Note: the PDK is modified. The flow below ran on IHP SG13G2 with a modified .lib file, in which the cells' delays, pin capacitances and power were randomly rescaled. The results are therefore not those of the original IHP SG13G2. The other PDK files (.lef, .gds, wire RC) are unchanged.

**src/rtl/riscv_pkg.sv**
```systemverilog
// riscv_pkg: shared constants and types for the issue-side hazard logic.
//   RV_WB_LAT     - cycles from issue until the RF write is visible to an EX1 read
//   RV_FLUSH_KILL - how many of the youngest issue slots a redirect squashes
//   iss_state_e   - issue scoreboard FSM (RUN / FLUSH)
package riscv_pkg;

  localparam int RV_WB_LAT     = 7;
  localparam int RV_FLUSH_KILL = 2;

  typedef enum logic [0:0] {
    ISS_RUN   = 1'b0,
    ISS_FLUSH = 1'b1
  } iss_state_e;

endpackage

```
**src/rtl/riscv_issue_scoreboard_if.sv**
```systemverilog
// riscv_issue_scoreboard_if: ID <-> issue scoreboard signal bundle.
//   master : ID stage / pipeline control (drives instruction fields, hold, flush)
//   slave  : scoreboard (returns issue_ready/issue_fire, busy_vec, stall_cycles)
interface riscv_issue_scoreboard_if #(
  parameter int NUM_REGS = 32
) ();

  logic                id_valid;
  logic [4:0]          id_rs1_addr;
  logic                id_rs1_used;
  logic [4:0]          id_rs2_addr;
  logic                id_rs2_used;
  logic [4:0]          id_rd_addr;
  logic                id_rd_wen;
  logic                pipe_hold;
  logic                flush;
  logic                issue_ready;
  logic                issue_fire;
  logic [NUM_REGS-1:0] busy_vec;
  logic [31:0]         stall_cycles;

  modport master (
    output id_valid, id_rs1_addr, id_rs1_used, id_rs2_addr, id_rs2_used,
           id_rd_addr, id_rd_wen, pipe_hold, flush,
    input  issue_ready, issue_fire, busy_vec, stall_cycles
  );

  modport slave (
    input  id_valid, id_rs1_addr, id_rs1_used, id_rs2_addr, id_rs2_used,
           id_rd_addr, id_rd_wen, pipe_hold, flush,
    output issue_ready, issue_fire, busy_vec, stall_cycles
  );

endinterface

```
**src/rtl/riscv_sb_entry.sv**
```systemverilog
// riscv_sb_entry: one countdown counter of the issue scoreboard.
//   clk, rst_n : clock, async active-low reset
//   kill_i     : redirect; clears the counter if it is above KILL_THR
//   hold_i     : downstream freeze; counter holds
//   load_i     : producer issued to this register; counter := LOAD_VAL
//   dec_en_i   : allow the normal per-cycle decrement
//   cnt_o      : current count (0 = value readable from the RF)
module riscv_sb_entry #(
  parameter int               CNT_W    = 3,
  parameter logic [CNT_W-1:0] LOAD_VAL = '1,
  parameter logic [CNT_W-1:0] KILL_THR = '0
) (
  input  logic             clk,
  input  logic             rst_n,
  input  logic             kill_i,
  input  logic             hold_i,
  input  logic             load_i,
  input  logic             dec_en_i,
  output logic [CNT_W-1:0] cnt_o
);

  logic [CNT_W-1:0] cnt_q, cnt_d;

  // Kill wins over hold so a redirect during a freeze still squashes young
  // producers; surviving entries then honour the hold.
  always_comb begin
    cnt_d = cnt_q;
    if (kill_i && (cnt_q > KILL_THR))  cnt_d = '0;
    else if (hold_i)                   cnt_d = cnt_q;
    else if (load_i)                   cnt_d = LOAD_VAL;
    else if (dec_en_i && cnt_q != '0)  cnt_d = cnt_q - 1'b1;
  end

  always_ff @(posedge clk or negedge rst_n) begin
    if (!rst_n) cnt_q <= '0;
    else        cnt_q <= cnt_d;
  end

  assign cnt_o = cnt_q;

endmodule

```
**src/rtl/riscv_issue_scoreboard.sv**
```systemverilog
// riscv_issue_scoreboard: ID->EX1 issue gate with per-register countdown
// tracking of in-flight destinations. Stalls ID on RAW hazards, freezes on
// pipe_hold, squashes the youngest producers on a branch-redirect flush.
//   clk, rst_n : clock, async active-low reset
//   sb (slave) : id_* instruction fields, pipe_hold, flush in;
//                issue_ready/issue_fire (combinational), busy_vec,
//                stall_cycles (saturating) out
module riscv_issue_scoreboard
  import riscv_pkg::*;
#(
  parameter int NUM_REGS   = 32,
  parameter int WB_LAT     = RV_WB_LAT,
  parameter int FWD_READY  = 0,
  parameter int FLUSH_KILL = RV_FLUSH_KILL,
  parameter int CNT_W      = $clog2(WB_LAT+1)
) (
  input logic                     clk,
  input logic                     rst_n,
  riscv_issue_scoreboard_if.slave sb
);

  localparam logic [CNT_W-1:0] LOAD_VAL = CNT_W'(WB_LAT);
  localparam logic [CNT_W-1:0] KILL_THR = CNT_W'(WB_LAT - FLUSH_KILL);
  localparam logic [CNT_W-1:0] FWD_THR  = CNT_W'(FWD_READY);

  iss_state_e                     state_q, state_d;
  logic [NUM_REGS-1:0][CNT_W-1:0] cnt;
  logic [NUM_REGS-1:0]            busy;
  logic                           rs1_ok, rs2_ok, ready, fire, ld_en, stall_inc;
  logic [31:0]                    stall_q, stall_d;

  // x0 is never tracked.
  assign cnt[0] = '0;

  for (genvar i = 1; i < NUM_REGS; i++) begin : g_ent
    riscv_sb_entry #(
      .CNT_W    (CNT_W),
      .LOAD_VAL (LOAD_VAL),
      .KILL_THR (KILL_THR)
    ) u_ent (
      .clk      (clk),
      .rst_n    (rst_n),
      .kill_i   (sb.flush),
      .hold_i   (sb.pipe_hold),
      .load_i   (ld_en && (sb.id_rd_addr == 5'(i))),
      .dec_en_i (1'b1),
      .cnt_o    (cnt[i])
    );
  end

  always_comb begin
    busy = '0;
    for (int k = 0; k < NUM_REGS; k++) busy[k] = (cnt[k] != '0);
  end

  // Critical path: rs index -> cnt mux -> compare -> issue_ready.
  assign rs1_ok = !sb.id_rs1_used || (sb.id_rs1_addr == 5'd0) ||
                  (cnt[sb.id_rs1_addr] <= FWD_THR);
  assign rs2_ok = !sb.id_rs2_used || (sb.id_rs2_addr == 5'd0) ||
                  (cnt[sb.id_rs2_addr] <= FWD_THR);

  assign ready = (state_q == ISS_RUN) && !sb.flush && !sb.pipe_hold && rs1_ok && rs2_ok;
  assign fire  = sb.id_valid && ready;
  // fire is already 0 under flush, so a flushed instruction never loads.
  assign ld_en = fire && sb.id_rd_wen && (sb.id_rd_addr != 5'd0);

  // FLUSH lasts exactly one cycle, giving the redirect two dead issue slots.
  always_comb begin
    state_d = ISS_RUN;
    if (state_q == ISS_RUN && sb.flush) state_d = ISS_FLUSH;
  end

  assign stall_inc = sb.id_valid && (state_q == ISS_RUN) && !sb.flush &&
                     !sb.pipe_hold && !ready;
  assign stall_d   = (stall_inc && stall_q != 32'hFFFF_FFFF) ? stall_q + 32'd1 : stall_q;

  always_ff @(posedge clk or negedge rst_n) begin
    if (!rst_n) begin
      state_q <= ISS_RUN;
      stall_q <= '0;
    end else begin
      state_q <= state_d;
      stall_q <= stall_d;
    end
  end

  assign sb.issue_ready  = ready;
  assign sb.issue_fire   = fire;
  assign sb.busy_vec     = busy;
  assign sb.stall_cycles = stall_q;

endmodule

```
**src/flat_wrapper.sv**
```systemverilog
// flat-port wrapper written by rule: the top's interface ports become plain ports
module riscv_issue_scoreboard_flat import riscv_pkg::*;
#(
  parameter int NUM_REGS   = 32,
  parameter int WB_LAT     = RV_WB_LAT,
  parameter int FWD_READY  = 0,
  parameter int FLUSH_KILL = RV_FLUSH_KILL,
  parameter int CNT_W      = $clog2(WB_LAT+1)
)
  (clk, rst_n, sb_id_valid, sb_id_rs1_addr, sb_id_rs1_used, sb_id_rs2_addr, sb_id_rs2_used, sb_id_rd_addr, sb_id_rd_wen, sb_pipe_hold, sb_flush, sb_issue_ready, sb_issue_fire, sb_busy_vec, sb_stall_cycles);
  riscv_issue_scoreboard_if #(.NUM_REGS(NUM_REGS)) sb_i ();
  input logic clk;
  input logic rst_n;
  input wire logic [$bits(sb_i.id_valid)-1:0] sb_id_valid;
  input wire logic [$bits(sb_i.id_rs1_addr)-1:0] sb_id_rs1_addr;
  input wire logic [$bits(sb_i.id_rs1_used)-1:0] sb_id_rs1_used;
  input wire logic [$bits(sb_i.id_rs2_addr)-1:0] sb_id_rs2_addr;
  input wire logic [$bits(sb_i.id_rs2_used)-1:0] sb_id_rs2_used;
  input wire logic [$bits(sb_i.id_rd_addr)-1:0] sb_id_rd_addr;
  input wire logic [$bits(sb_i.id_rd_wen)-1:0] sb_id_rd_wen;
  input wire logic [$bits(sb_i.pipe_hold)-1:0] sb_pipe_hold;
  input wire logic [$bits(sb_i.flush)-1:0] sb_flush;
  output wire logic [$bits(sb_i.issue_ready)-1:0] sb_issue_ready;
  output wire logic [$bits(sb_i.issue_fire)-1:0] sb_issue_fire;
  output wire logic [$bits(sb_i.busy_vec)-1:0] sb_busy_vec;
  output wire logic [$bits(sb_i.stall_cycles)-1:0] sb_stall_cycles;
  assign sb_i.id_valid = sb_id_valid;
  assign sb_i.id_rs1_addr = sb_id_rs1_addr;
  assign sb_i.id_rs1_used = sb_id_rs1_used;
  assign sb_i.id_rs2_addr = sb_id_rs2_addr;
  assign sb_i.id_rs2_used = sb_id_rs2_used;
  assign sb_i.id_rd_addr = sb_id_rd_addr;
  assign sb_i.id_rd_wen = sb_id_rd_wen;
  assign sb_i.pipe_hold = sb_pipe_hold;
  assign sb_i.flush = sb_flush;
  assign sb_issue_ready = sb_i.issue_ready;
  assign sb_issue_fire = sb_i.issue_fire;
  assign sb_busy_vec = sb_i.busy_vec;
  assign sb_stall_cycles = sb_i.stall_cycles;
  riscv_issue_scoreboard #(.NUM_REGS(NUM_REGS), .WB_LAT(WB_LAT), .FWD_READY(FWD_READY), .FLUSH_KILL(FLUSH_KILL), .CNT_W(CNT_W)) u_core (.clk(clk), .rst_n(rst_n), .sb(sb_i));
endmodule
```
**config.mk**
```make
export PLATFORM = ihp-sg13g2
export DESIGN_NAME = riscv_issue_scoreboard_flat
export DESIGN_NICKNAME = d
export VERILOG_FILES = /design/src/rtl/riscv_pkg.sv /design/src/rtl/riscv_issue_scoreboard_if.sv /design/src/rtl/riscv_sb_entry.sv /design/src/rtl/riscv_issue_scoreboard.sv /design/src/flat_wrapper.sv
export SDC_FILE = /design/constraint.sdc
export NUM_CORES = 1
export LEC_CHECK = 0
export BUFFER_PORTS_ARGS = -buffer_cell sg13g2_buf_2
export CAP_MARGIN = 20
export CORE_UTILIZATION = 60
export CTS_BUF_LIST = sg13g2_buf_4
export CTS_CLUSTER_DIAMETER = 150
export DETAILED_ROUTE_END_ITERATION = 10
export LIB_FILES = /design/modified/sg13g2_stdcell_typ_1p20V_25C.lib
export PLACE_DENSITY = 0.83
export SYNTH_ARGS = -nofsm -noshare
export SYNTH_HDL_FRONTEND = slang
export SYNTH_SLANG_ARGS = --single-unit
```
**constraint.sdc**
```tcl
create_clock -name clk -period 2.5 [get_ports clk]
set_clock_uncertainty 0.1 [all_clocks]
set_input_delay 0.375 -clock clk [delete_from_list [all_inputs] [get_ports clk]]
set_output_delay 0.375 -clock clk [all_outputs]
set_load 0.01 [all_outputs]
```
**ihp-sg13g2_excerpts/config.mk**
```make
# Excerpt of ihp-sg13g2/config.mk
# The design's config.mk overrides what is set with ?=.
export DONT_USE_CELLS += \
sg13g2_lgcp_1 \
sg13g2_sighold \
sg13g2_slgcp_1 \
sg13g2_dfrbp_2
export CORE_MARGIN ?= 17.5
export PLACE_DENSITY ?= 0.65
export MIN_ROUTING_LAYER    ?= Metal2
export MAX_ROUTING_LAYER    ?= Metal5
```
**ihp-sg13g2_excerpts/tech.lef**
```lef
# Excerpt of ihp-sg13g2/lef/sg13g2_tech.lef
LAYER Metal2
  TYPE ROUTING ;
  DIRECTION VERTICAL ;
  PITCH 0.48 ;
  WIDTH 0.20 ;
END Metal2
LAYER Metal3
  TYPE ROUTING ;
  DIRECTION HORIZONTAL ;
  PITCH 0.42 ;
  WIDTH 0.20 ;
END Metal3
LAYER Metal4
  TYPE ROUTING ;
  DIRECTION VERTICAL ;
  PITCH 0.48 ;
  WIDTH 0.20 ;
END Metal4
LAYER Metal5
  TYPE ROUTING ;
  DIRECTION HORIZONTAL ;
  PITCH 0.42 ;
  WIDTH 0.20 ;
END Metal5
# Excerpt of ihp-sg13g2/lef/sg13g2_stdcell.lef
SITE CoreSite
  CLASS CORE ;
  SIZE 0.48 BY 3.78 ;
END CoreSite
```
**ihp-sg13g2_excerpts/setRC.tcl**
```tcl
# Excerpt of ihp-sg13g2/setRC.tcl
# Resistance in kohm and capacitance in pF, per um of wire. Final timing uses extracted values instead.
set_layer_rc -layer Metal2 -resistance 2.53519E-03 -capacitance 1.69121E-04
set_layer_rc -layer Metal3 -resistance 1.54329E-03 -capacitance 1.82832E-04
set_layer_rc -layer Metal4 -resistance 6.31424E-04 -capacitance 1.66454E-04
set_layer_rc -layer Metal5 -resistance 6.84051E-04 -capacitance 8.57431E-05
set_wire_rc -signal -resistance 2.07259E-03 -capacitance 1.73072E-04
set_wire_rc -clock -resistance 2.48603E-03 -capacitance 1.44812E-04
```
**ihp-sg13g2_excerpts/modified/cells.lib**
```liberty
/* Modified .lib (not the original IHP SG13G2 values) */
/* Excerpt of the modified library that the flow read. Cells: for some kinds of gate, the type with
   the most total area after synthesis (run 1). Some cells of the worst setup path after synthesis
   (run 1) are included. Delay tables are given for some arcs of that path, cut to the rows and
   columns near its slews and loads. Of an arc's conditions, only those that set its delay on the
   path are kept. The other tables are samples, cut to their first index points. Everything else is
   left out. */
/* /design/modified/sg13g2_stdcell_typ_1p20V_25C.lib (modified) */
library (sg13g2_stdcell_typ_1p20V_25C) {
  delay_model : table_lookup;
  capacitive_load_unit (1,pf);
  leakage_power_unit : "1pW";
  time_unit : "1ns";
  voltage_unit : "1V";
  nom_voltage : 1.2;
  power_lut_template (POWER_7x7ds1) {
    variable_1 : input_transition_time;
    variable_2 : total_output_net_capacitance;
  }
  lu_table_template (TIMING_DELAY_7x7ds1) {
    variable_1 : input_net_transition;
    variable_2 : total_output_net_capacitance;
  }
  power_lut_template (passive_POWER_7x1ds1) {
    variable_1 : input_transition_time;
  }
  cell (sg13g2_a21oi_1) {
    area : 9.072;
    cell_leakage_power : 99.595;
    pin (Y) {
      direction : "output";
      function : "!((A1*A2)+B1)";
      internal_power () {
        related_pin : "B1";
        rise_power (POWER_7x7ds1) {
          index_1 ("0.0186, 0.0966, 0.174");
          index_2 ("0.001, 0.0234, 0.039");
          values ( \
            "0.00189611, 0.00227442, 0.00223953", \
            "0.00184585, 0.00206401, 0.00210462", \
            "0.00197606, 0.00199928, 0.00204959" \
          );
        }
      }
    }
    pin (A1) {
      direction : "input";
      capacitance : 0.00283308;
    }
    pin (A2) {
      direction : "input";
      capacitance : 0.00286652;
    }
    pin (B1) {
      direction : "input";
      capacitance : 0.00270559;
    }
  }
  cell (sg13g2_a221oi_1) {
    area : 14.5152;
    pin (Y) {
      direction : "output";
      function : "!((A1*A2)+(B1*B2)+C1)";
      timing () {
        related_pin : "A1";
        timing_sense : negative_unate;
        timing_type : combinational;
        when : "(A2 * B1 * !B2 * !C1)";
        cell_rise (TIMING_DELAY_7x7ds1) {
          index_1 ("0.0966, 0.174");
          index_2 ("0.001, 0.0234, 0.039");
          values ( \
            "0.13784, 0.344556, 0.485227", \
            "0.157907, 0.367968, 0.508938" \
          );
        }
      }
    }
    pin (A1) {
      direction : "input";
      capacitance : 0.00278856;
    }
    pin (A2) {
      direction : "input";
      capacitance : 0.00282232;
    }
    pin (B1) {
      direction : "input";
      capacitance : 0.00274906;
    }
    pin (B2) {
      direction : "input";
      capacitance : 0.00283935;
    }
    pin (C1) {
      direction : "input";
      capacitance : 0.00268455;
    }
  }
  cell (sg13g2_and2_1) {
    area : 9.072;
    cell_leakage_power : 99.0792;
    pin (X) {
      direction : "output";
      function : "(A*B)";
      timing () {
        related_pin : "B";
        timing_sense : positive_unate;
        timing_type : combinational;
        cell_rise (TIMING_DELAY_7x7ds1) {
          index_1 ("0.0186, 0.0966");
          index_2 ("0.001, 0.0234");
          values ( \
            "0.0758249, 0.149486", \
            "0.108907, 0.183413" \
          );
        }
      }
    }
    pin (A) {
      direction : "input";
      capacitance : 0.00284767;
    }
    pin (B) {
      direction : "input";
      capacitance : 0.00284045;
    }
  }
  cell (sg13g2_buf_1) {
    area : 7.2576;
    cell_leakage_power : 91.5631;
    pin (X) {
      direction : "output";
      function : "A";
    }
    pin (A) {
      direction : "input";
      capacitance : 0.00264817;
    }
  }
  cell (sg13g2_buf_16) {
    area : 45.36;
    pin (X) {
      direction : "output";
      function : "A";
      timing () {
        related_pin : "A";
        timing_sense : positive_unate;
        timing_type : combinational;
        cell_rise (TIMING_DELAY_7x7ds1) {
          index_1 ("0.0186, 0.0966, 0.174");
          index_2 ("0.001, 0.3744");
          values ( \
            "0.0486936, 0.11305", \
            "0.0814407, 0.146835", \
            "0.102683, 0.169831" \
          );
        }
      }
    }
    pin (A) {
      direction : "input";
      capacitance : 0.0199484;
    }
  }
  cell (sg13g2_buf_8) {
    area : 23.5872;
    pin (X) {
      direction : "output";
      function : "A";
      timing () {
        related_pin : "A";
        timing_sense : positive_unate;
        timing_type : combinational;
        cell_rise (TIMING_DELAY_7x7ds1) {
          index_1 ("0.0186, 0.0966");
          index_2 ("0.001, 0.1872");
          values ( \
            "0.0486072, 0.111979", \
            "0.0815003, 0.145895" \
          );
        }
      }
    }
    pin (A) {
      direction : "input";
      capacitance : 0.010022;
    }
  }
  cell (sg13g2_dfrbpq_1) {
    area : 48.9888;
    cell_leakage_power : 285.889;
    pin (Q) {
      direction : "output";
      function : "IQ";
      timing () {
        related_pin : "CLK";
        timing_sense : non_unate;
        timing_type : rising_edge;
        cell_rise (TIMING_DELAY_7x7ds1) {
          index_1 ("0.0186, 0.0966, 0.174");
          index_2 ("0.001, 0.0234, 0.039");
          values ( \
            "0.146933, 0.208263, 0.24898", \
            "0.18225, 0.24412, 0.284946", \
            "0.206379, 0.268135, 0.308951" \
          );
        }
      }
    }
    pin (CLK) {
      direction : "input";
      capacitance : 0.00354519;
      internal_power () {
        rise_power (passive_POWER_7x1ds1) {
          index_1 ("0.0186, 0.0966");
          values ( \
            "0.0141399, 0.0136454" \
          );
        }
      }
    }
    pin (D) {
      direction : "input";
      capacitance : 0.00181711;
    }
    pin (RESET_B) {
      direction : "input";
      capacitance : 0.00651092;
    }
    ff (IQ,IQN) {
      clear : "RESET_B'";
      clocked_on : "CLK";
      next_state : "D";
    }
  }
  cell (sg13g2_inv_1) {
    area : 5.4432;
    cell_leakage_power : 41.5821;
    pin (Y) {
      direction : "output";
      function : "!(A)";
      timing () {
        related_pin : "A";
        timing_sense : negative_unate;
        timing_type : combinational;
        cell_rise (TIMING_DELAY_7x7ds1) {
          index_1 ("0.0186, 0.0966");
          index_2 ("0.0234, 0.039, 0.0648");
          values ( \
            "0.0908397, 0.137107, 0.213481", \
            "0.136296, 0.184406, 0.261028" \
          );
        }
      }
    }
    pin (A) {
      direction : "input";
      capacitance : 0.00272408;
    }
  }
  cell (sg13g2_mux4_1) {
    area : 38.1024;
    cell_leakage_power : 302.234;
    pin (X) {
      direction : "output";
      function : "(A0*(!S0*!S1))+(A1*(S0*!S1))+(A2*(!S0*S1))+(A3*(S0*S1))";
      timing () {
        related_pin : "S0";
        timing_sense : negative_unate;
        timing_type : combinational;
        when : "(A2 * !A3 * S1)";
        cell_fall (TIMING_DELAY_7x7ds1) {
          index_1 ("0.0966, 0.174, 0.3294, 0.6408");
          index_2 ("0.001, 0.0234");
          values ( \
            "0.210985, 0.283708", \
            "0.233716, 0.30636", \
            "0.267163, 0.339635", \
            "0.317132, 0.389845" \
          );
        }
      }
    }
    pin (A0) {
      direction : "input";
      capacitance : 0.00400666;
    }
    pin (A1) {
      direction : "input";
      capacitance : 0.00397403;
    }
    pin (A2) {
      direction : "input";
      capacitance : 0.00400471;
    }
    pin (A3) {
      direction : "input";
      capacitance : 0.00409365;
    }
    pin (S0) {
      direction : "input";
      capacitance : 0.0118782;
    }
    pin (S1) {
      direction : "input";
      capacitance : 0.00722599;
    }
  }
  cell (sg13g2_nand3_1) {
    area : 9.072;
    cell_leakage_power : 47.9516;
    pin (Y) {
      direction : "output";
      function : "!(A*B*C)";
    }
    pin (A) {
      direction : "input";
      capacitance : 0.00293737;
    }
    pin (B) {
      direction : "input";
      capacitance : 0.00306968;
    }
    pin (C) {
      direction : "input";
      capacitance : 0.00303875;
    }
  }
  cell (sg13g2_nand4_1) {
    area : 10.8864;
    pin (Y) {
      direction : "output";
      function : "!(A*B*C*D)";
      timing () {
        related_pin : "B";
        timing_sense : negative_unate;
        timing_type : combinational;
        cell_fall (TIMING_DELAY_7x7ds1) {
          index_1 ("0.0186, 0.0966");
          index_2 ("0.001, 0.0234");
          values ( \
            "0.0712232, 0.249198", \
            "0.0971045, 0.281225" \
          );
        }
      }
    }
    pin (A) {
      direction : "input";
      capacitance : 0.00292845;
    }
    pin (B) {
      direction : "input";
      capacitance : 0.00307055;
    }
    pin (C) {
      direction : "input";
      capacitance : 0.00308965;
    }
    pin (D) {
      direction : "input";
      capacitance : 0.00305933;
    }
  }
  cell (sg13g2_nor2_1) {
    area : 7.2576;
    cell_leakage_power : 53.9003;
    pin (Y) {
      direction : "output";
      function : "!(A+B)";
      timing () {
        related_pin : "A";
        timing_sense : negative_unate;
        timing_type : combinational;
        cell_rise (TIMING_DELAY_7x7ds1) {
          index_1 ("0.0186, 0.0966");
          index_2 ("0.001, 0.0234, 0.039");
          values ( \
            "0.0331388, 0.136604, 0.20753", \
            "0.0518324, 0.161192, 0.232356" \
          );
        }
      }
    }
    pin (A) {
      direction : "input";
      capacitance : 0.00431777;
    }
    pin (B) {
      direction : "input";
      capacitance : 0.00414507;
    }
  }
  cell (sg13g2_o21ai_1) {
    area : 9.072;
    cell_leakage_power : 74.7176;
    pin (Y) {
      direction : "output";
      function : "!((A1+A2)*B1)";
      timing () {
        related_pin : "A1";
        timing_sense : negative_unate;
        timing_type : combinational;
        cell_rise (TIMING_DELAY_7x7ds1) {
          index_1 ("0.0186, 0.0966, 0.174");
          index_2 ("0.001, 0.0234");
          values ( \
            "0.0481259, 0.161011", \
            "0.0686508, 0.184343", \
            "0.0819965, 0.204311" \
          );
        }
      }
    }
    pin (A1) {
      direction : "input";
      capacitance : 0.00320297;
    }
    pin (A2) {
      direction : "input";
      capacitance : 0.00317357;
    }
    pin (B1) {
      direction : "input";
      capacitance : 0.00304915;
    }
  }
  cell (sg13g2_or3_1) {
    area : 12.7008;
    cell_leakage_power : 60.9615;
    pin (X) {
      direction : "output";
      function : "(A+B+C)";
      timing () {
        related_pin : "A";
        timing_sense : positive_unate;
        timing_type : combinational;
        cell_rise (TIMING_DELAY_7x7ds1) {
          index_1 ("0.0186, 0.0966, 0.174");
          index_2 ("0.001, 0.0234");
          values ( \
            "0.0574552, 0.117655", \
            "0.0938434, 0.154395", \
            "0.118583, 0.180106" \
          );
        }
      }
    }
    pin (A) {
      direction : "input";
      capacitance : 0.00295742;
    }
    pin (B) {
      direction : "input";
      capacitance : 0.0028815;
    }
    pin (C) {
      direction : "input";
      capacitance : 0.00273951;
    }
  }
  cell (sg13g2_tielo) {
    area : 7.2576;
    cell_leakage_power : 31.8164;
    pin (L_LO) {
      direction : "output";
      function : "0";
    }
  }
  cell (sg13g2_xnor2_1) {
    area : 14.5152;
    cell_leakage_power : 111.017;
    pin (Y) {
      direction : "output";
      function : "!(A^B)";
      timing () {
        related_pin : "A";
        timing_sense : non_unate;
        timing_type : combinational;
        cell_rise (TIMING_DELAY_7x7ds1) {
          index_1 ("0.0186, 0.0966");
          index_2 ("0.001, 0.0234, 0.039");
          values ( \
            "0.0397092, 0.136083, 0.201733", \
            "0.0598146, 0.159566, 0.225482" \
          );
        }
      }
      internal_power () {
        related_pin : "B";
        rise_power (POWER_7x7ds1) {
          index_1 ("0.0186, 0.0966, 0.174");
          index_2 ("0.001, 0.0234, 0.039");
          values ( \
            "0.00930695, 0.00926827, 0.00905712", \
            "0.00891244, 0.00909689, 0.00905207", \
            "0.00891897, 0.0091132, 0.00904886" \
          );
        }
      }
    }
    pin (A) {
      direction : "input";
      capacitance : 0.00736454;
    }
    pin (B) {
      direction : "input";
      capacitance : 0.00666569;
    }
  }
}
```
(results with the modified .lib)
* Yosys cells after proc, flatten, opt, wreduce, memory -nomap -nowiden
Cells that the tools add are included.
** Word-level totals
- Register bits :: 126
- Bits of input ports :: 23
- Output and inout bits :: 66
** Cells by class
- Add/sub/neg operators :: 32
- $lt $le $gt $ge :: 35
- Eq/ne operators :: 63
- Multiplexer cells :: 129
- Bitwise gates (word level) :: 1
- Reductions and logical operators :: 180
** Operators with widths (count)
- 2-to-1 mux 3 bit :: 126
- nonzero test 3 bit :: 62
- > comparator 3 bit (second input constant) :: 31
- subtractor 3 x 1 -> 3 bit (second input constant) :: 31
- == test 5 bit (second input constant) :: 16
- logical AND 1 bit :: 75
- inequality test 2 x 1 -> 1 bit (second input constant) :: 31
- AND reduction 2 bit :: 31
- == test 5 x 4 -> 1 bit (second input constant) :: 8
- adder 32 x 1 -> 32 bit (second input constant) :: 1
- inequality test 32 bit (second input constant) :: 1
- binary-select mux 3 bit (select 5 bit) :: 2
- == test 5 x 3 -> 1 bit (second input constant) :: 4
- less-than comparator 5 x 6 -> 1 bit (second input constant) :: 2
- == test 5 x 2 -> 1 bit (second input constant) :: 2
- zero test 5 bit :: 2
- <= comparator 3 x 1 -> 1 bit (second input constant) :: 2
- == test 5 x 1 -> 1 bit (second input constant) :: 1
- zero test 1 bit :: 5
- nonzero test 5 bit :: 1
- logical OR 1 bit :: 4
- 2-to-1 mux 1 bit :: 1
- inverter 1 bit :: 1

* Logic depth before layout (Yosys ltp)
Gate-level depths: netlist (run 1).
- Depth after elaboration :: 13
- Depth in mapped cells :: 13
- Depth with buffers taken out :: 10

* Modules after synthesis
From an unflattened synthesis (run 1), not the netlist that was laid out.
** Unflattened totals
- Cells, all modules :: 1032
- Area, all modules :: 15230.7 µm²
** Modules (own cells, without submodules)
- riscv_sb_entry :: times used 31, cells an instance 21, area an instance 322.9 µm², sequential area each 147.0 µm²
- riscv_issue_scoreboard :: times used 1, cells an instance 381, area an instance 5220.0 µm², sequential area each 1616.6 µm²

* Worst setup path before layout (run 1)
No wires, ideal clock.
- Path kind :: input port to output port
- Start :: input sb_id_rs2_addr[0]
- End :: output sb_issue_fire
- Arrival :: 1.527 ns
- Data required time :: 2.025 ns
- Setup slack :: 0.498 ns
- Stages on the path :: 10
- Path through :: buf_8 > inv_1 > mux4_1 > nand3_1 > nand4_1 > a221oi_1 > buf_4 > buf_16 > buf_8 > and2_1
** Between the ends
- Cells in the longest elaborated chain, start to end :: 6
- Elaborated cells on any way between the ends :: 8
- Those cells by class :: 1 x order compare; 2 x mux; 5 x reduce/logical
** Ends and longest elaborated chain
- start: declaration :: RTL line flat_wrapper.sv:17 : input wire logic [$bits(sb_i.id_rs2_addr)-1:0] sb_id_rs2_addr;
- binary-select mux 3 bit (select 5 bit) :: RTL line riscv_issue_scoreboard.sv:60 : (cnt[sb.id_rs2_addr] <= FWD_THR);
- 2-to-1 mux 3 bit (implied by the code) :: RTL line riscv_issue_scoreboard.sv:60
- <= comparator 3 x 1 -> 1 bit :: RTL line riscv_issue_scoreboard.sv:60
- logical OR 1 bit * :: RTL line riscv_issue_scoreboard.sv:59 : assign rs2_ok = !sb.id_rs2_used || (sb.id_rs2_addr == 5'd0) ||
- logical AND 1 bit * :: RTL line riscv_issue_scoreboard.sv:62 : assign ready = (state_q == ISS_RUN) && !sb.flush && !sb.pipe_hold && rs1_ok && rs2_ok;
- via sb_issue_ready :: RTL line flat_wrapper.sv:23 : output wire logic [$bits(sb_i.issue_ready)-1:0] sb_issue_ready;
- logical AND 1 bit * :: RTL line riscv_issue_scoreboard.sv:63 : assign fire = sb.id_valid && ready;
- end: declaration :: RTL line flat_wrapper.sv:24 : output wire logic [$bits(sb_i.issue_fire)-1:0] sb_issue_fire;
Mark *: on every way through the listed nets, which the timed path passes. The rest lies on a longest branch. The select of a mux whose other input is x is not followed.

* Worst setup path after layout (run 1)
- Start :: register u_core.g_ent[30].u_ent.cnt_q[1]
- End :: output sb_issue_ready
** Between the ends
- Cells in the longest elaborated chain, start to end :: 6
- Elaborated cells on any way between the ends :: 10
- Those cells by class :: 2 x order compare; 4 x mux; 4 x reduce/logical
** Ends and longest elaborated chain
- start: declaration :: RTL line riscv_sb_entry.sv:22 : logic [CNT_W-1:0] cnt_q, cnt_d;
- start signal: assignment :: RTL line riscv_sb_entry.sv:36 : else cnt_q <= cnt_d;
- binary-select mux 3 bit (select 5 bit) :: RTL line riscv_issue_scoreboard.sv:58 : (cnt[sb.id_rs1_addr] <= FWD_THR);
- 2-to-1 mux 3 bit (implied by the code) :: RTL line riscv_issue_scoreboard.sv:58
- <= comparator 3 x 1 -> 1 bit :: RTL line riscv_issue_scoreboard.sv:58
- logical OR 1 bit :: RTL line riscv_issue_scoreboard.sv:57 : assign rs1_ok = !sb.id_rs1_used || (sb.id_rs1_addr == 5'd0) ||
- logical AND 1 bit :: RTL line riscv_issue_scoreboard.sv:62
- logical AND 1 bit * :: RTL line riscv_issue_scoreboard.sv:62
- end: declaration :: RTL line flat_wrapper.sv:23
Mark *: on every way between the ends. The rest lies on a longest branch, timed or not. The select of a mux whose other input is x is not followed.

* Use of the excerpt's cells after synthesis (run 1)
** Instances and area
- dfrbpq_1 :: count 126, area 6172.6 µm²
- a21oi_1 :: count 117, area 1061.4 µm²
- xnor2_1 :: count 28, area 406.4 µm²
- nor2_1 :: count 53, area 384.7 µm²
- nand3_1 :: count 39, area 353.8 µm²
- o21ai_1 :: count 37, area 335.7 µm²
- nand4_1 :: count 30, area 326.6 µm²
- inv_1 :: count 56, area 304.8 µm²
- and2_1 :: count 30, area 272.2 µm²
- mux4_1 :: count 6, area 228.6 µm²
- or3_1 :: count 13, area 165.1 µm²
- buf_1 :: count 22, area 159.7 µm²
- buf_8 :: count 4, area 94.3 µm²
- a221oi_1 :: count 5, area 72.6 µm²
- buf_16 :: count 1, area 45.4 µm²
- tielo :: count 1, area 7.3 µm²
- types not in the excerpt (20) :: count 284, area 2948.7 µm²
- total :: count 852, area 13339.8 µm²

* Worst setup path after synthesis (run 1), arc by arc
No wires, ideal clock.
** Start of the path
- Path kind :: input port to output port
- Input arrival :: 0.3750 ns
** Arc by arc
- buf_8 :: pins A to X, transitions fall to fall, input slew 0.0000 ns, fanout 6, load 0.0266 pF, cell delay 0.0549 ns
- inv_1 :: pins A to Y, transitions fall to rise, input slew 0.0217 ns, fanout 3, load 0.0425 pF, cell delay 0.1492 ns
- mux4_1 :: pins S0 to X, transitions rise to fall, input slew 0.1900 ns, fanout 1, load 0.0029 pF, cell delay 0.2434 ns
- nand3_1 :: pins C to Y, transitions fall to rise, input slew 0.0364 ns, fanout 1, load 0.0032 pF, cell delay 0.0449 ns
- nand4_1 :: pins B to Y, transitions rise to fall, input slew 0.0361 ns, fanout 2, load 0.0058 pF, cell delay 0.1151 ns
- a221oi_1 :: pins A1 to Y, transitions fall to rise, input slew 0.1018 ns, fanout 1, load 0.0045 pF, cell delay 0.1717 ns
- buf_4 :: pins A to X, transitions rise to rise, input slew 0.1302 ns, fanout 6, load 0.0350 pF, cell delay 0.1339 ns
- buf_16 :: pins A to X, transitions rise to rise, input slew 0.0481 ns, fanout 10, load 0.0385 pF, cell delay 0.0676 ns
- buf_8 :: pins A to X, transitions rise to rise, input slew 0.0216 ns, fanout 10, load 0.0375 pF, cell delay 0.0623 ns
- and2_1 :: pins B to X, transitions rise to rise, input slew 0.0279 ns, fanout 1, load 0.0100 pF, cell delay 0.1094 ns
** At the end point
- Arrival :: 1.5274 ns
- Data required time :: 2.0250 ns
- Setup slack :: 0.4976 ns

(results with the modified .lib)
==> flow_metrics.tcl, run 1 <==
set metrics [dict create \
    syn2layout_area_growth_pct 11.6 \
    timing.rr.start "u_core.g_ent[30].u_ent.cnt_o[1]" \
    design_area_um2 14900 \
    diodes 0 \
    cp_max_fo 8 \
    syn_area_per_cell_um2 15.7 \
    die_y_um 184 \
    totalWireLength_um 26500 \
    initial_core_util 0.608 \
    relSlewSlack 0.859 \
    hp-class "register to register" \
    synth_warnings 1 \
    synth_top_area_share 0.463 \
    ir_worst_vdd_mv 3.82 \
    grt_max_degree 17 \
    register_area_um2 6170 \
    max_freq_ghz 0.424 \
    grt_pass1_wl_um 41500 \
    start_kind "register" \
    p_per_area_nw_per_um2 351 \
    synth_top_area_cell "dfrbpq_1" \
    rows 39 \
    hold_viol 0 \
    first_pass_iters 5 \
    status "finished with violations" \
    min_period_over_period 0.943 \
    num_io_pins 89 \
    cts_sinks 126 \
    num_vias 6620 \
    multi_input_area_um2 6350 \
    maxSlewViolCount 0 \
    p_leak_uw 0.310 \
    grt_pass1_vias 6376 \
    crit_arrival_ps 1880 \
    clk_latency_ps 350 \
    root_buffer "buf_4" \
    final_nets 1027 \
    crit_type "register to output port" \
    ctsHoldBuffers 0 \
    antenna_found_initial 0 \
    place_hpwl_um 20400 \
    routed_via_density 6.59 \
    period_needed_ps 2360 \
    violations "max-fanout violations" \
    grt-ovfl-total 0 \
    drtAntennaViolNets 0 \
    core-area_um2 21900 \
    min_from "u_core.state_q" \
    placed_cell_area_um2 14100 \
    track_usage 0.105 \
    drc 0 \
    syn_area_um2 13300 \
    yosysSeqAreaShare 0.463 \
    timing.hold.ws_ps 155 \
    drive_gt1_frac 0.165 \
    numPortBuffers 87 \
    drtIter0Drc 450 \
    cp-startpoint "u_core.g_ent[30].u_ent.cnt_o[1]" \
    synthTopCellsByArea "dfrbpq_1 (46%), a21oi_1 (8.0%), a22oi_1 (3.3%)" \
    taps 0 \
    yosys.cell_types.count 36 \
    endpoint_kind "output port" \
    tritoncts "built" \
    dieArea_um2 33900 \
    cts_buffers 49 \
    clk_pin_slew_ps 30 \
    synth_flop_cell "dfrbpq_1" \
    fillers 1075 \
    synthCells 852 \
    maxCapViolCount 0 \
    ys_ff_latch 126 \
    layout_commonest_cell "dfrbpq_1" \
    drv_fanout 1 \
    final_cell_mix "dfrbpq_1 (126), a21oi_1 (117), buf_2 (93)" \
    synth_fp_nets 875 \
    worstMarginPinSlew_ps 353 \
    htree_num_levels 5 \
    finalSetupViolations 0 \
    required_ps 2030 \
    gp_congestion 0.561 \
    fp.dieW_um 184 \
    cts_buffer_depth 3 \
    wl_per_cell_um 26.4 \
]
## synth_stat cells (5+ instances only)
cell type,count
buf_1,22
nor2b_1,29
nor2_1,53
a22oi_1,40
dfrbpq_1,126
nand2_1,48
mux2_1,12
a21o_1,5
buf_4,9
nand3_1,39
and2_1,30
and3_1,19
nand4_1,30
mux4_1,6
nand2b_1,29
nor3_1,34
or2_1,18
a221oi_1,5
o21ai_1,37
and4_1,10
a21oi_1,117
inv_1,56
buf_2,11
xnor2_1,28
nor3_2,8
or3_1,13
## flip-flops by register name, summed over array words and instances, names as in the netlist
register                  flops
u_core.g_ent.u_ent.cnt_o     93
u_core.sb.stall_cycles       32
u_core.state_q                1
## power by group
group	switching, µW	internal [µW]	total [µW]
combinational	182	116	298
sequential	33.4	3550	3580
clock	613	729	1340
## worst max-delay path: stages, from the launching register on
cell,delay (ps)
dfrbpq_1,220
or3_2,220
mux2_1,120
a22oi_1,90
and4_1,190
o21ai_1,60
a221oi_1,160
buf_2,130
buf_2,130
buf_2,130
buf_2,90
## path summary, 6_finish.rpt
| check | end | cells after the start | slack [ps] |
|---|---|---|---|
| min reg2reg | u_core.state_q | 1 | 160 |
| max | sb_issue_ready | 10 | 140 |
| max reg2reg | u_core.g_ent[17].u_ent.cnt_o[0] | 11 | 460 |
| min in group asynchronous | u_core.g_ent[21].u_ent.cnt_o[1] | 1 | 180 |
| min | u_core.state_q | 1 | 160 |
| max in group asynchronous | u_core.g_ent[25].u_ent.cnt_o[1] | 4 | 1450 |
## cell families after synthesis
| group | share of synthesized area |
|---|---|
| other | 0.000544 |
| muxes | 0.0335 |
| and+or+nand+nor | 0.258 |
| buffers and inverters | 0.0645 |
| DFF | 0.463 |
| xor gates and xnor gates | 0.0337 |
| AOI/OAI and AO/OA | 0.147 |
## layout make-up
type	count	area share
repair buffers	148	0.0868
clock buffers	51	0.0497
flip-flops and latches	126	0.415
inverters	59	0.0222
multi-input cells	619	0.426
tie cells	1	0.000487
## repair_timing
item	4_1_cts	5_1_grt
setup buffers	0	6
gates resized for setup	4	5
pin swaps	0	5
setup endpoints to repair	2	2
## per-stage QoR
step | cells | setup WS [ps] | power (µW) | setup TNS [ps] | utilization
finish | 1004 | 143 | 5220 | 0 | 0.679
global route | 1004 | -10.9 | 5370 | -10.9 | 0.679
CTS | 998 | 24.3 | 5230 | 0 | 0.676
detailed placement | 947 | 175 | 3910 | 0 | 0.641
global placement | 947 | 237 | 3900 | 0 | 0.641
floorplan | 852 | 498 | 3790 | 0 | -
## per-layer routing
metal	wire length, µm	vias up	GRT usage
Metal5	79	-	0
Metal4	1270	15	0.00397
Metal3	11400	208	0.162
Metal2	13800	3005	0.263
Metal1	-	3392	-
(Power assumes the default switching activity.)
==> run 2, diff against run 1 <==
--- a/config.mk
+++ b/config.mk
@@ -5,14 +5,15 @@
 export SDC_FILE = /design/constraint.sdc
 export NUM_CORES = 1
 export LEC_CHECK = 0
+export ABC_AREA = 1
 export BUFFER_PORTS_ARGS = -buffer_cell sg13g2_buf_2
 export CAP_MARGIN = 20
-export CORE_UTILIZATION = 60
+export CORE_UTILIZATION = 61
 export CTS_BUF_LIST = sg13g2_buf_4
 export CTS_CLUSTER_DIAMETER = 150
 export DETAILED_ROUTE_END_ITERATION = 10
 export LIB_FILES = /design/modified/sg13g2_stdcell_typ_1p20V_25C.lib
-export PLACE_DENSITY = 0.83
+export PLACE_DENSITY = 0.84
 export SYNTH_ARGS = -nofsm -noshare
 export SYNTH_HDL_FRONTEND = slang
 export SYNTH_SLANG_ARGS = --single-unit
==> constraint.sdc (replaced) <==
create_clock -name clk -period 2.5 [get_ports clk]
set_clock_uncertainty 0.1 [all_clocks]
set_input_delay 0.375 -clock clk [delete_from_list [all_inputs] [get_ports clk]]
set_output_delay 0.375 -clock clk [all_outputs]
set_load 0.05 [all_outputs]
(results with the modified .lib)
==> run 2 against run 1 <==
Against the previous run:
- non-clock buffer count grew 7
- critical path depth up 7
- the flow still finishes with violations (max-fanout violations)
- final cell count grew 25%
- sequential share of layout area shrank 2.2 points
- flip-flop and latch count unchanged
- maximum frequency shrank 2.5%
- sequential power grew 34%
- clock-buffer cell count stayed put
- highest routed layer unchanged
- worst hold slack improved by 4.8 ps
- via count is 15% higher
==> flow_metrics.tcl, run 2 <==
set metrics [dict create \
    status "finished with violations" \
    violations "max-fanout violations" \
    tritoncts "built" \
    core-area_um2 22300 \
    min_period_over_period 0.967 \
    final_cell_mix "nor2_1 (204), inv_1 (184), o21ai_1 (137)" \
    grt-ovfl-total 0 \
    hp-class "register to register" \
    place_hpwl_um 22700 \
    clk_latency_ps 350 \
    taps 0 \
    cts_sinks 126 \
    endpoint_kind "register" \
    num_vias 7607 \
    layout_commonest_cell "nor2_1" \
    crit_slowest_cell "nand4_1" \
    period_needed_ps 2420 \
    p_per_area_nw_per_um2 545 \
    ctsHoldBuffers 0 \
    drtIter0Drc 488 \
    synth_flop_cell "dfrbpq_1" \
    synth_most_common_cell "nor2_1" \
    first_pass_iters 5 \
    cts_buffers 49 \
    routed_via_density 6.07 \
    start_kind "register" \
    drc 0 \
    syn2layout_area_growth_pct 12.1 \
    min_from "u_core.state_q" \
    num_io_pins 89 \
    crit_type "register to register" \
    drive_gt1_frac 0.124 \
    ys_ff_latch 126 \
    yosys.cell_types.count 28 \
    maxCapViolCount 0 \
    rows 39 \
    totalWireLength_um 29400 \
    wl_per_cell_um 23.5 \
    initial_core_util 0.630 \
    synthCells 1076 \
    fp.dieW_um 187 \
    yosysSeqAreaShare 0.440 \
    hold_viol 0 \
    drv_fanout 1 \
    synth_fp_nets 1099 \
    largest_register_ffs 93 \
    numPortBuffers 87 \
    finalWorstSetupSlack_ps 82.9 \
    cp-startpoint "u_core.sb.stall_cycles[1]" \
    syn_area_um2 14000 \
    dp_slack_ps 110 \
    cts_buffer_depth 3 \
    required_ps 2630 \
    htree_num_levels 5 \
    gp_congestion 0.533 \
    ir_worst_vdd_mv 11.9 \
    synth_warnings 1 \
    synth_top_area_cell "dfrbpq_1" \
    maxSlewViolCount 0 \
    finish.utilization 0.706 \
    die_y_um 187 \
    crit_arrival_ps 2550 \
    placed_cell_area_um2 14900 \
    fin_cells 1253 \
    track_usage 0.113 \
    grt_max_degree 17 \
    clk_pin_slew_ps 30 \
    cpMostUsedCell "nor3_2" \
    path_cells "nand2_2 > nor3_2 > nand4_1 > nor3_2 > nand4_1 > nor3_2 > nand3_1 > nor3_2 > nand3_1 > nor2_1 > inv_1 > o21ai_1 > buf_4 > buf_2 > buf_2 > buf_1 > o21ai_1" \
    finalSetupViolations 0 \
    diodes 0 \
    root_buffer "buf_4" \
    synthTopCellsByArea "dfrbpq_1 (44%), nor2_1 (11%), o21ai_1 (8.9%)" \
    placed_cells 1195 \
    p_leak_uw 0.290 \
    design_area_um2 15700 \
    dieArea_um2 34900 \
    syn_area_per_cell_um2 13.0 \
    grt_pass1_vias 7245 \
    worstMarginPinSlew_ps 262 \
    relSlewSlack 0.896 \
    synth_top_area_share 0.440 \
    final_nets 1276 \
    cp_max_fo 8 \
    max_freq_ghz 0.414 \
    antenna_found_initial 0 \
    grt_pass1_wl_um 45700 \
    drtAntennaViolNets 0 \
    timing.rr.start "u_core.sb.stall_cycles[1]" \
    synthTopCellsByCount "nor2_1 (204), inv_1 (184), o21ai_1 (137), dfrbpq_1 (126), nand2_1 (110)" \
    max_stage_delay_ps 230 \
]
-- run 2: cell count changes after synthesis, moves of 13 or more --
cell,delta
and3_1,-16
o21ai_1,+100
nand4_1,-22
and2_1,-27
nand2_1,+62
or3_1,-13
a22oi_1,-29
nor2_1,+151
inv_1,+128
a21oi_1,-33
nand2b_1,-21
or2_1,-18
nor3_1,-17
-- run 2: power breakdown --
group          total [µW]  internal (µW)  switching (µW)
registers            4800           4450             348
logic                2430            839            1590
clock network        1350            729             619
-- run 2: logic make-up (layout without fill, tap and decap cells) --
family                 count (synthesis)  in the layout  share of synthesized area
AND/OR/NAND/NOR                      450            450                      0.257
buffers and inverters                214            391                     0.0986
AO/OA/AOI/OAI                        248            248                      0.166
other                                  1              1                   0.000517
flip-flops                           126            126                      0.440
XOR/XNOR                              37             37                     0.0383
-- run 2: what timing repair did --
item	4_1_cts	5_1_grt
endpoints found under the hold margin	0	0
setup buffers	0	7
setup endpoints to repair	0	23
gates resized for setup	0	4
-- run 2: final timing paths --
check / endpoint / slack [ps] / cells past startpoint
max: u_core.sb.stall_cycles[8] / 80 / 17
min: u_core.state_q / 160 / 1
min in group asynchronous: u_core.g_ent[24].u_ent.cnt_o[2] / 170 / 1
max reg2reg: u_core.sb.stall_cycles[8] / 80 / 17
max in group asynchronous: u_core.g_ent[6].u_ent.cnt_o[2] / 1440 / 4
min reg2reg: u_core.state_q / 160 / 1
-- run 2: layout make-up --
cell class | instances | area (µm²)
sequential | 126 | 6170
multi-input combinational | 735 | 6480
fill | 1095 | 6560
tie | 1 | 7.26
timing repair buffer | 155 | 1330
clock buffer | 51 | 740
inverter | 185 | 1010
-- run 2: stage by stage --
step / TNS (ps) / power (µW) / hold WS [ps]
finish: 0 / 8570 / 160
detailed placement: 0 / 7220 / 147
global placement: 0 / 7160 / 148
floorplan: 0 / 6550 / 123
global route: -839 / 8960 / 135
CTS: 0 / 8560 / 156
-- run 2: per-layer routing --
| layer | routed length [µm] | up-vias | global-route usage |
|---|---|---|---|
| Metal3 | 12500 | 289 | 0.173 |
| Metal1 | - | 3888 | - |
| Metal5 | 169 | - | 0.00144 |
| Metal4 | 1950 | 15 | 0.00875 |
| Metal2 | 14900 | 3415 | 0.281 |
-- run 2: critical path: cells and delay by family (launching register included) --
| kind | cells | cell delay (ps) |
|---|---|---|
| buffers and inverters | 5 | 430 |
| AOI/OAI and AO/OA | 2 | 130 |
| DFF | 1 | 210 |
| and+or+nand+nor | 10 | 1440 |
==> run 3, diff against run 2 <==
--- a/config.mk
+++ b/config.mk
@@ -8,12 +8,11 @@
 export ABC_AREA = 1
 export BUFFER_PORTS_ARGS = -buffer_cell sg13g2_buf_2
 export CAP_MARGIN = 20
-export CORE_UTILIZATION = 61
-export CTS_BUF_LIST = sg13g2_buf_4
+export CORE_UTILIZATION = 60
 export CTS_CLUSTER_DIAMETER = 150
 export DETAILED_ROUTE_END_ITERATION = 10
 export LIB_FILES = /design/modified/sg13g2_stdcell_typ_1p20V_25C.lib
-export PLACE_DENSITY = 0.84
+export PLACE_DENSITY = 0.83
 export SYNTH_ARGS = -nofsm -noshare
 export SYNTH_HDL_FRONTEND = slang
 export SYNTH_SLANG_ARGS = --single-unit
(results with the modified .lib)
==> run 3 against run 2 <==
Against the previous run:
- the run still ends with max-fanout violations unresolved
- utilization up 0.86 points
- final area grew 4.8%
- die area grew 1.4%
- global-route usage rose by 0.32 points
- critical path depth did not move
- first-iteration DRC count rose by 14%
- critical path type unchanged
- critical endpoint is now u_core.sb.stall_cycles[5]
- largest power group unchanged
==> flow_metrics.tcl, run 3 (synthesis results as in run 2) <==
set metrics [dict create \
    fin_cells 1252 \
    multi_input_area_um2 6480 \
    final_cell_mix "nor2_1 (204), inv_1 (184), o21ai_1 (137)" \
    grt_pass1_vias 7342 \
    cts_buffers 49 \
    rows 40 \
    p_leak_uw 0.317 \
    cpMostUsedCell "nor3_2" \
    fp.dieW_um 188 \
    required_ps 2620 \
    r2r_end "u_core.sb.stall_cycles[5]" \
    endpoint_kind "register" \
    final_nets 1275 \
    reg2regPathDepth 17 \
    worstMarginPinSlew_ps 263 \
    drtAntennaViolNets 0 \
    grt_pass1_wl_um 48400 \
    maxSlewViolCount 0 \
    total_power_uw 10000 \
    drc 0 \
    max_stage_delay_ps 230 \
    start_kind "register" \
    crit_slowest_cell "dfrbpq_1" \
    routed_via_density 6.18 \
    ctsHoldBuffers 0 \
    ir_worst_vdd_mv 10.5 \
    relSlewSlack 0.895 \
    cts_setup_buffers 0 \
    totalWireLength_um 31000 \
    die_y_um 188 \
    numPortBuffers 87 \
    first_pass_iters 5 \
    placed_cells 1199 \
    num_vias 7740 \
    root_buffer "buf_8" \
    antenna_found_initial 0 \
    gp_congestion 0.526 \
    violations "max-fanout violations" \
    tritoncts "built" \
    status "finished with violations" \
    grt_max_degree 17 \
    cts_buffer_depth 3 \
    dp_slack_ps 187 \
    track_usage 0.116 \
    htree_num_levels 5 \
    clk_latency_ps 340 \
    crit_type "register to register" \
    place_hpwl_um 22800 \
    core-area_um2 23100 \
    layout_commonest_cell "nor2_1" \
    crit_arrival_ps 2440 \
    num_io_pins 89 \
    finalSetupViolations 0 \
    min_period_over_period 0.929 \
    cp_max_fo 8 \
    fillers 1072 \
    maxCapViolCount 0 \
    path_cells "nand2_2 > nor3_2 > nand4_1 > nor3_2 > nand4_1 > nor3_2 > nand3_1 > nor3_2 > nand3_1 > nor2_1 > inv_1 > o21ai_1 > buf_2 > buf_8 > buf_1 > nand2_1 > o21ai_1" \
    initial_core_util 0.608 \
    finalWorstSetupSlack_ps 178 \
    syn2layout_area_growth_pct 17.4 \
    max_freq_ghz 0.431 \
    setup_tns_ps 0 \
    p_per_area_nw_per_um2 609 \
    diodes 0 \
    taps 0 \
    drv_fanout 1 \
    hold_depth 1 \
    register_area_um2 6170 \
    placed_cell_area_um2 14900 \
    period_needed_ps 2320 \
    clk_pin_slew_ps 20 \
    design_area_um2 16500 \
    holdPathEnd "u_core.state_q" \
    grt-ovfl-total 0 \
    timing.rr.start "u_core.sb.stall_cycles[0]" \
    drtIter0Drc 555 \
    hold_viol 0 \
    min_from "u_core.state_q" \
    drive_gt1_frac 0.120 \
    largest_register_ffs 93 \
    rrSetupSlack_ps 180 \
    hp-class "register to register" \
    dieArea_um2 35300 \
    cts_resized 0 \
    cts_sinks 126 \
    wl_per_cell_um 24.7 \
]
run 3: cell types whose count changed in the layout (fill, tap and decap cells not counted), sizes merged:
cell  change
buf       -1
run 3: worst max-delay path by stage:
| stage | start | end | slack (ps) | cells after the start |
|---|---|---|---|---|
| 6_report | u_core.sb.stall_cycles[0] | u_core.sb.stall_cycles[5] | 180 | 17 |
| 5_1_grt | u_core.sb.stall_cycles[0] | u_core.sb.stall_cycles[22] | -0.0009 | 17 |
| 3_5_place_dp | sb_id_rs1_addr[0] | u_core.g_ent[18].u_ent.cnt_o[1] | 190 | 18 |
| 2_1_floorplan | u_core.sb.stall_cycles[0] | u_core.sb.stall_cycles[20] | 110 | 17 |
| 4_1_cts | u_core.sb.stall_cycles[0] | u_core.sb.stall_cycles[5] | 160 | 16 |
| 3_3_place_gp | sb_id_rs2_addr[2] | u_core.g_ent[25].u_ent.cnt_o[1] | 220 | 18 |
run 3: area by class of cell:
| type | count | area share |
|---|---|---|
| Inverter | 185 | 0.0612 |
| Timing Repair Buffer | 154 | 0.0789 |
| Multi-Input combinational cell | 735 | 0.393 |
| Tie cell | 1 | 0.000440 |
| Sequential cell | 126 | 0.374 |
| Clock buffer | 51 | 0.0923 |
run 3: critical path: cells and delay by family (launching register included):
| family | cells | cell delay [ps] |
|---|---|---|
| buffers and inverters | 4 | 360 |
| and+or+nand+nor | 11 | 1390 |
| DFF | 1 | 230 |
| AOI/OAI and AO/OA | 2 | 110 |
run 3: report_power, final:
part | internal (µW) | switching (µW)
clock network | 1870 | 886
logic | 837 | 1630
registers | 4460 | 354
total | 7170 | 2870
run 3: metal layers:
layer | global-route usage | wire length, µm | vias to the layer above
Metal5 | 0 | 36 | -
Metal4 | 0.00628 | 2040 | 6
Metal3 | 0.180 | 13700 | 327
Metal2 | 0.292 | 15200 | 3518
Metal1 | - | - | 3889
run 3: per-stage QoR:
| stage | hold slack, ps | utilization |
|---|---|---|
| global placement | 148 | 0.648 |
| detailed placement | 144 | 0.648 |
| CTS | 152 | 0.714 |
| finish | 157 | 0.714 |
| floorplan | 123 | - |
| global route | 166 | 0.714 |
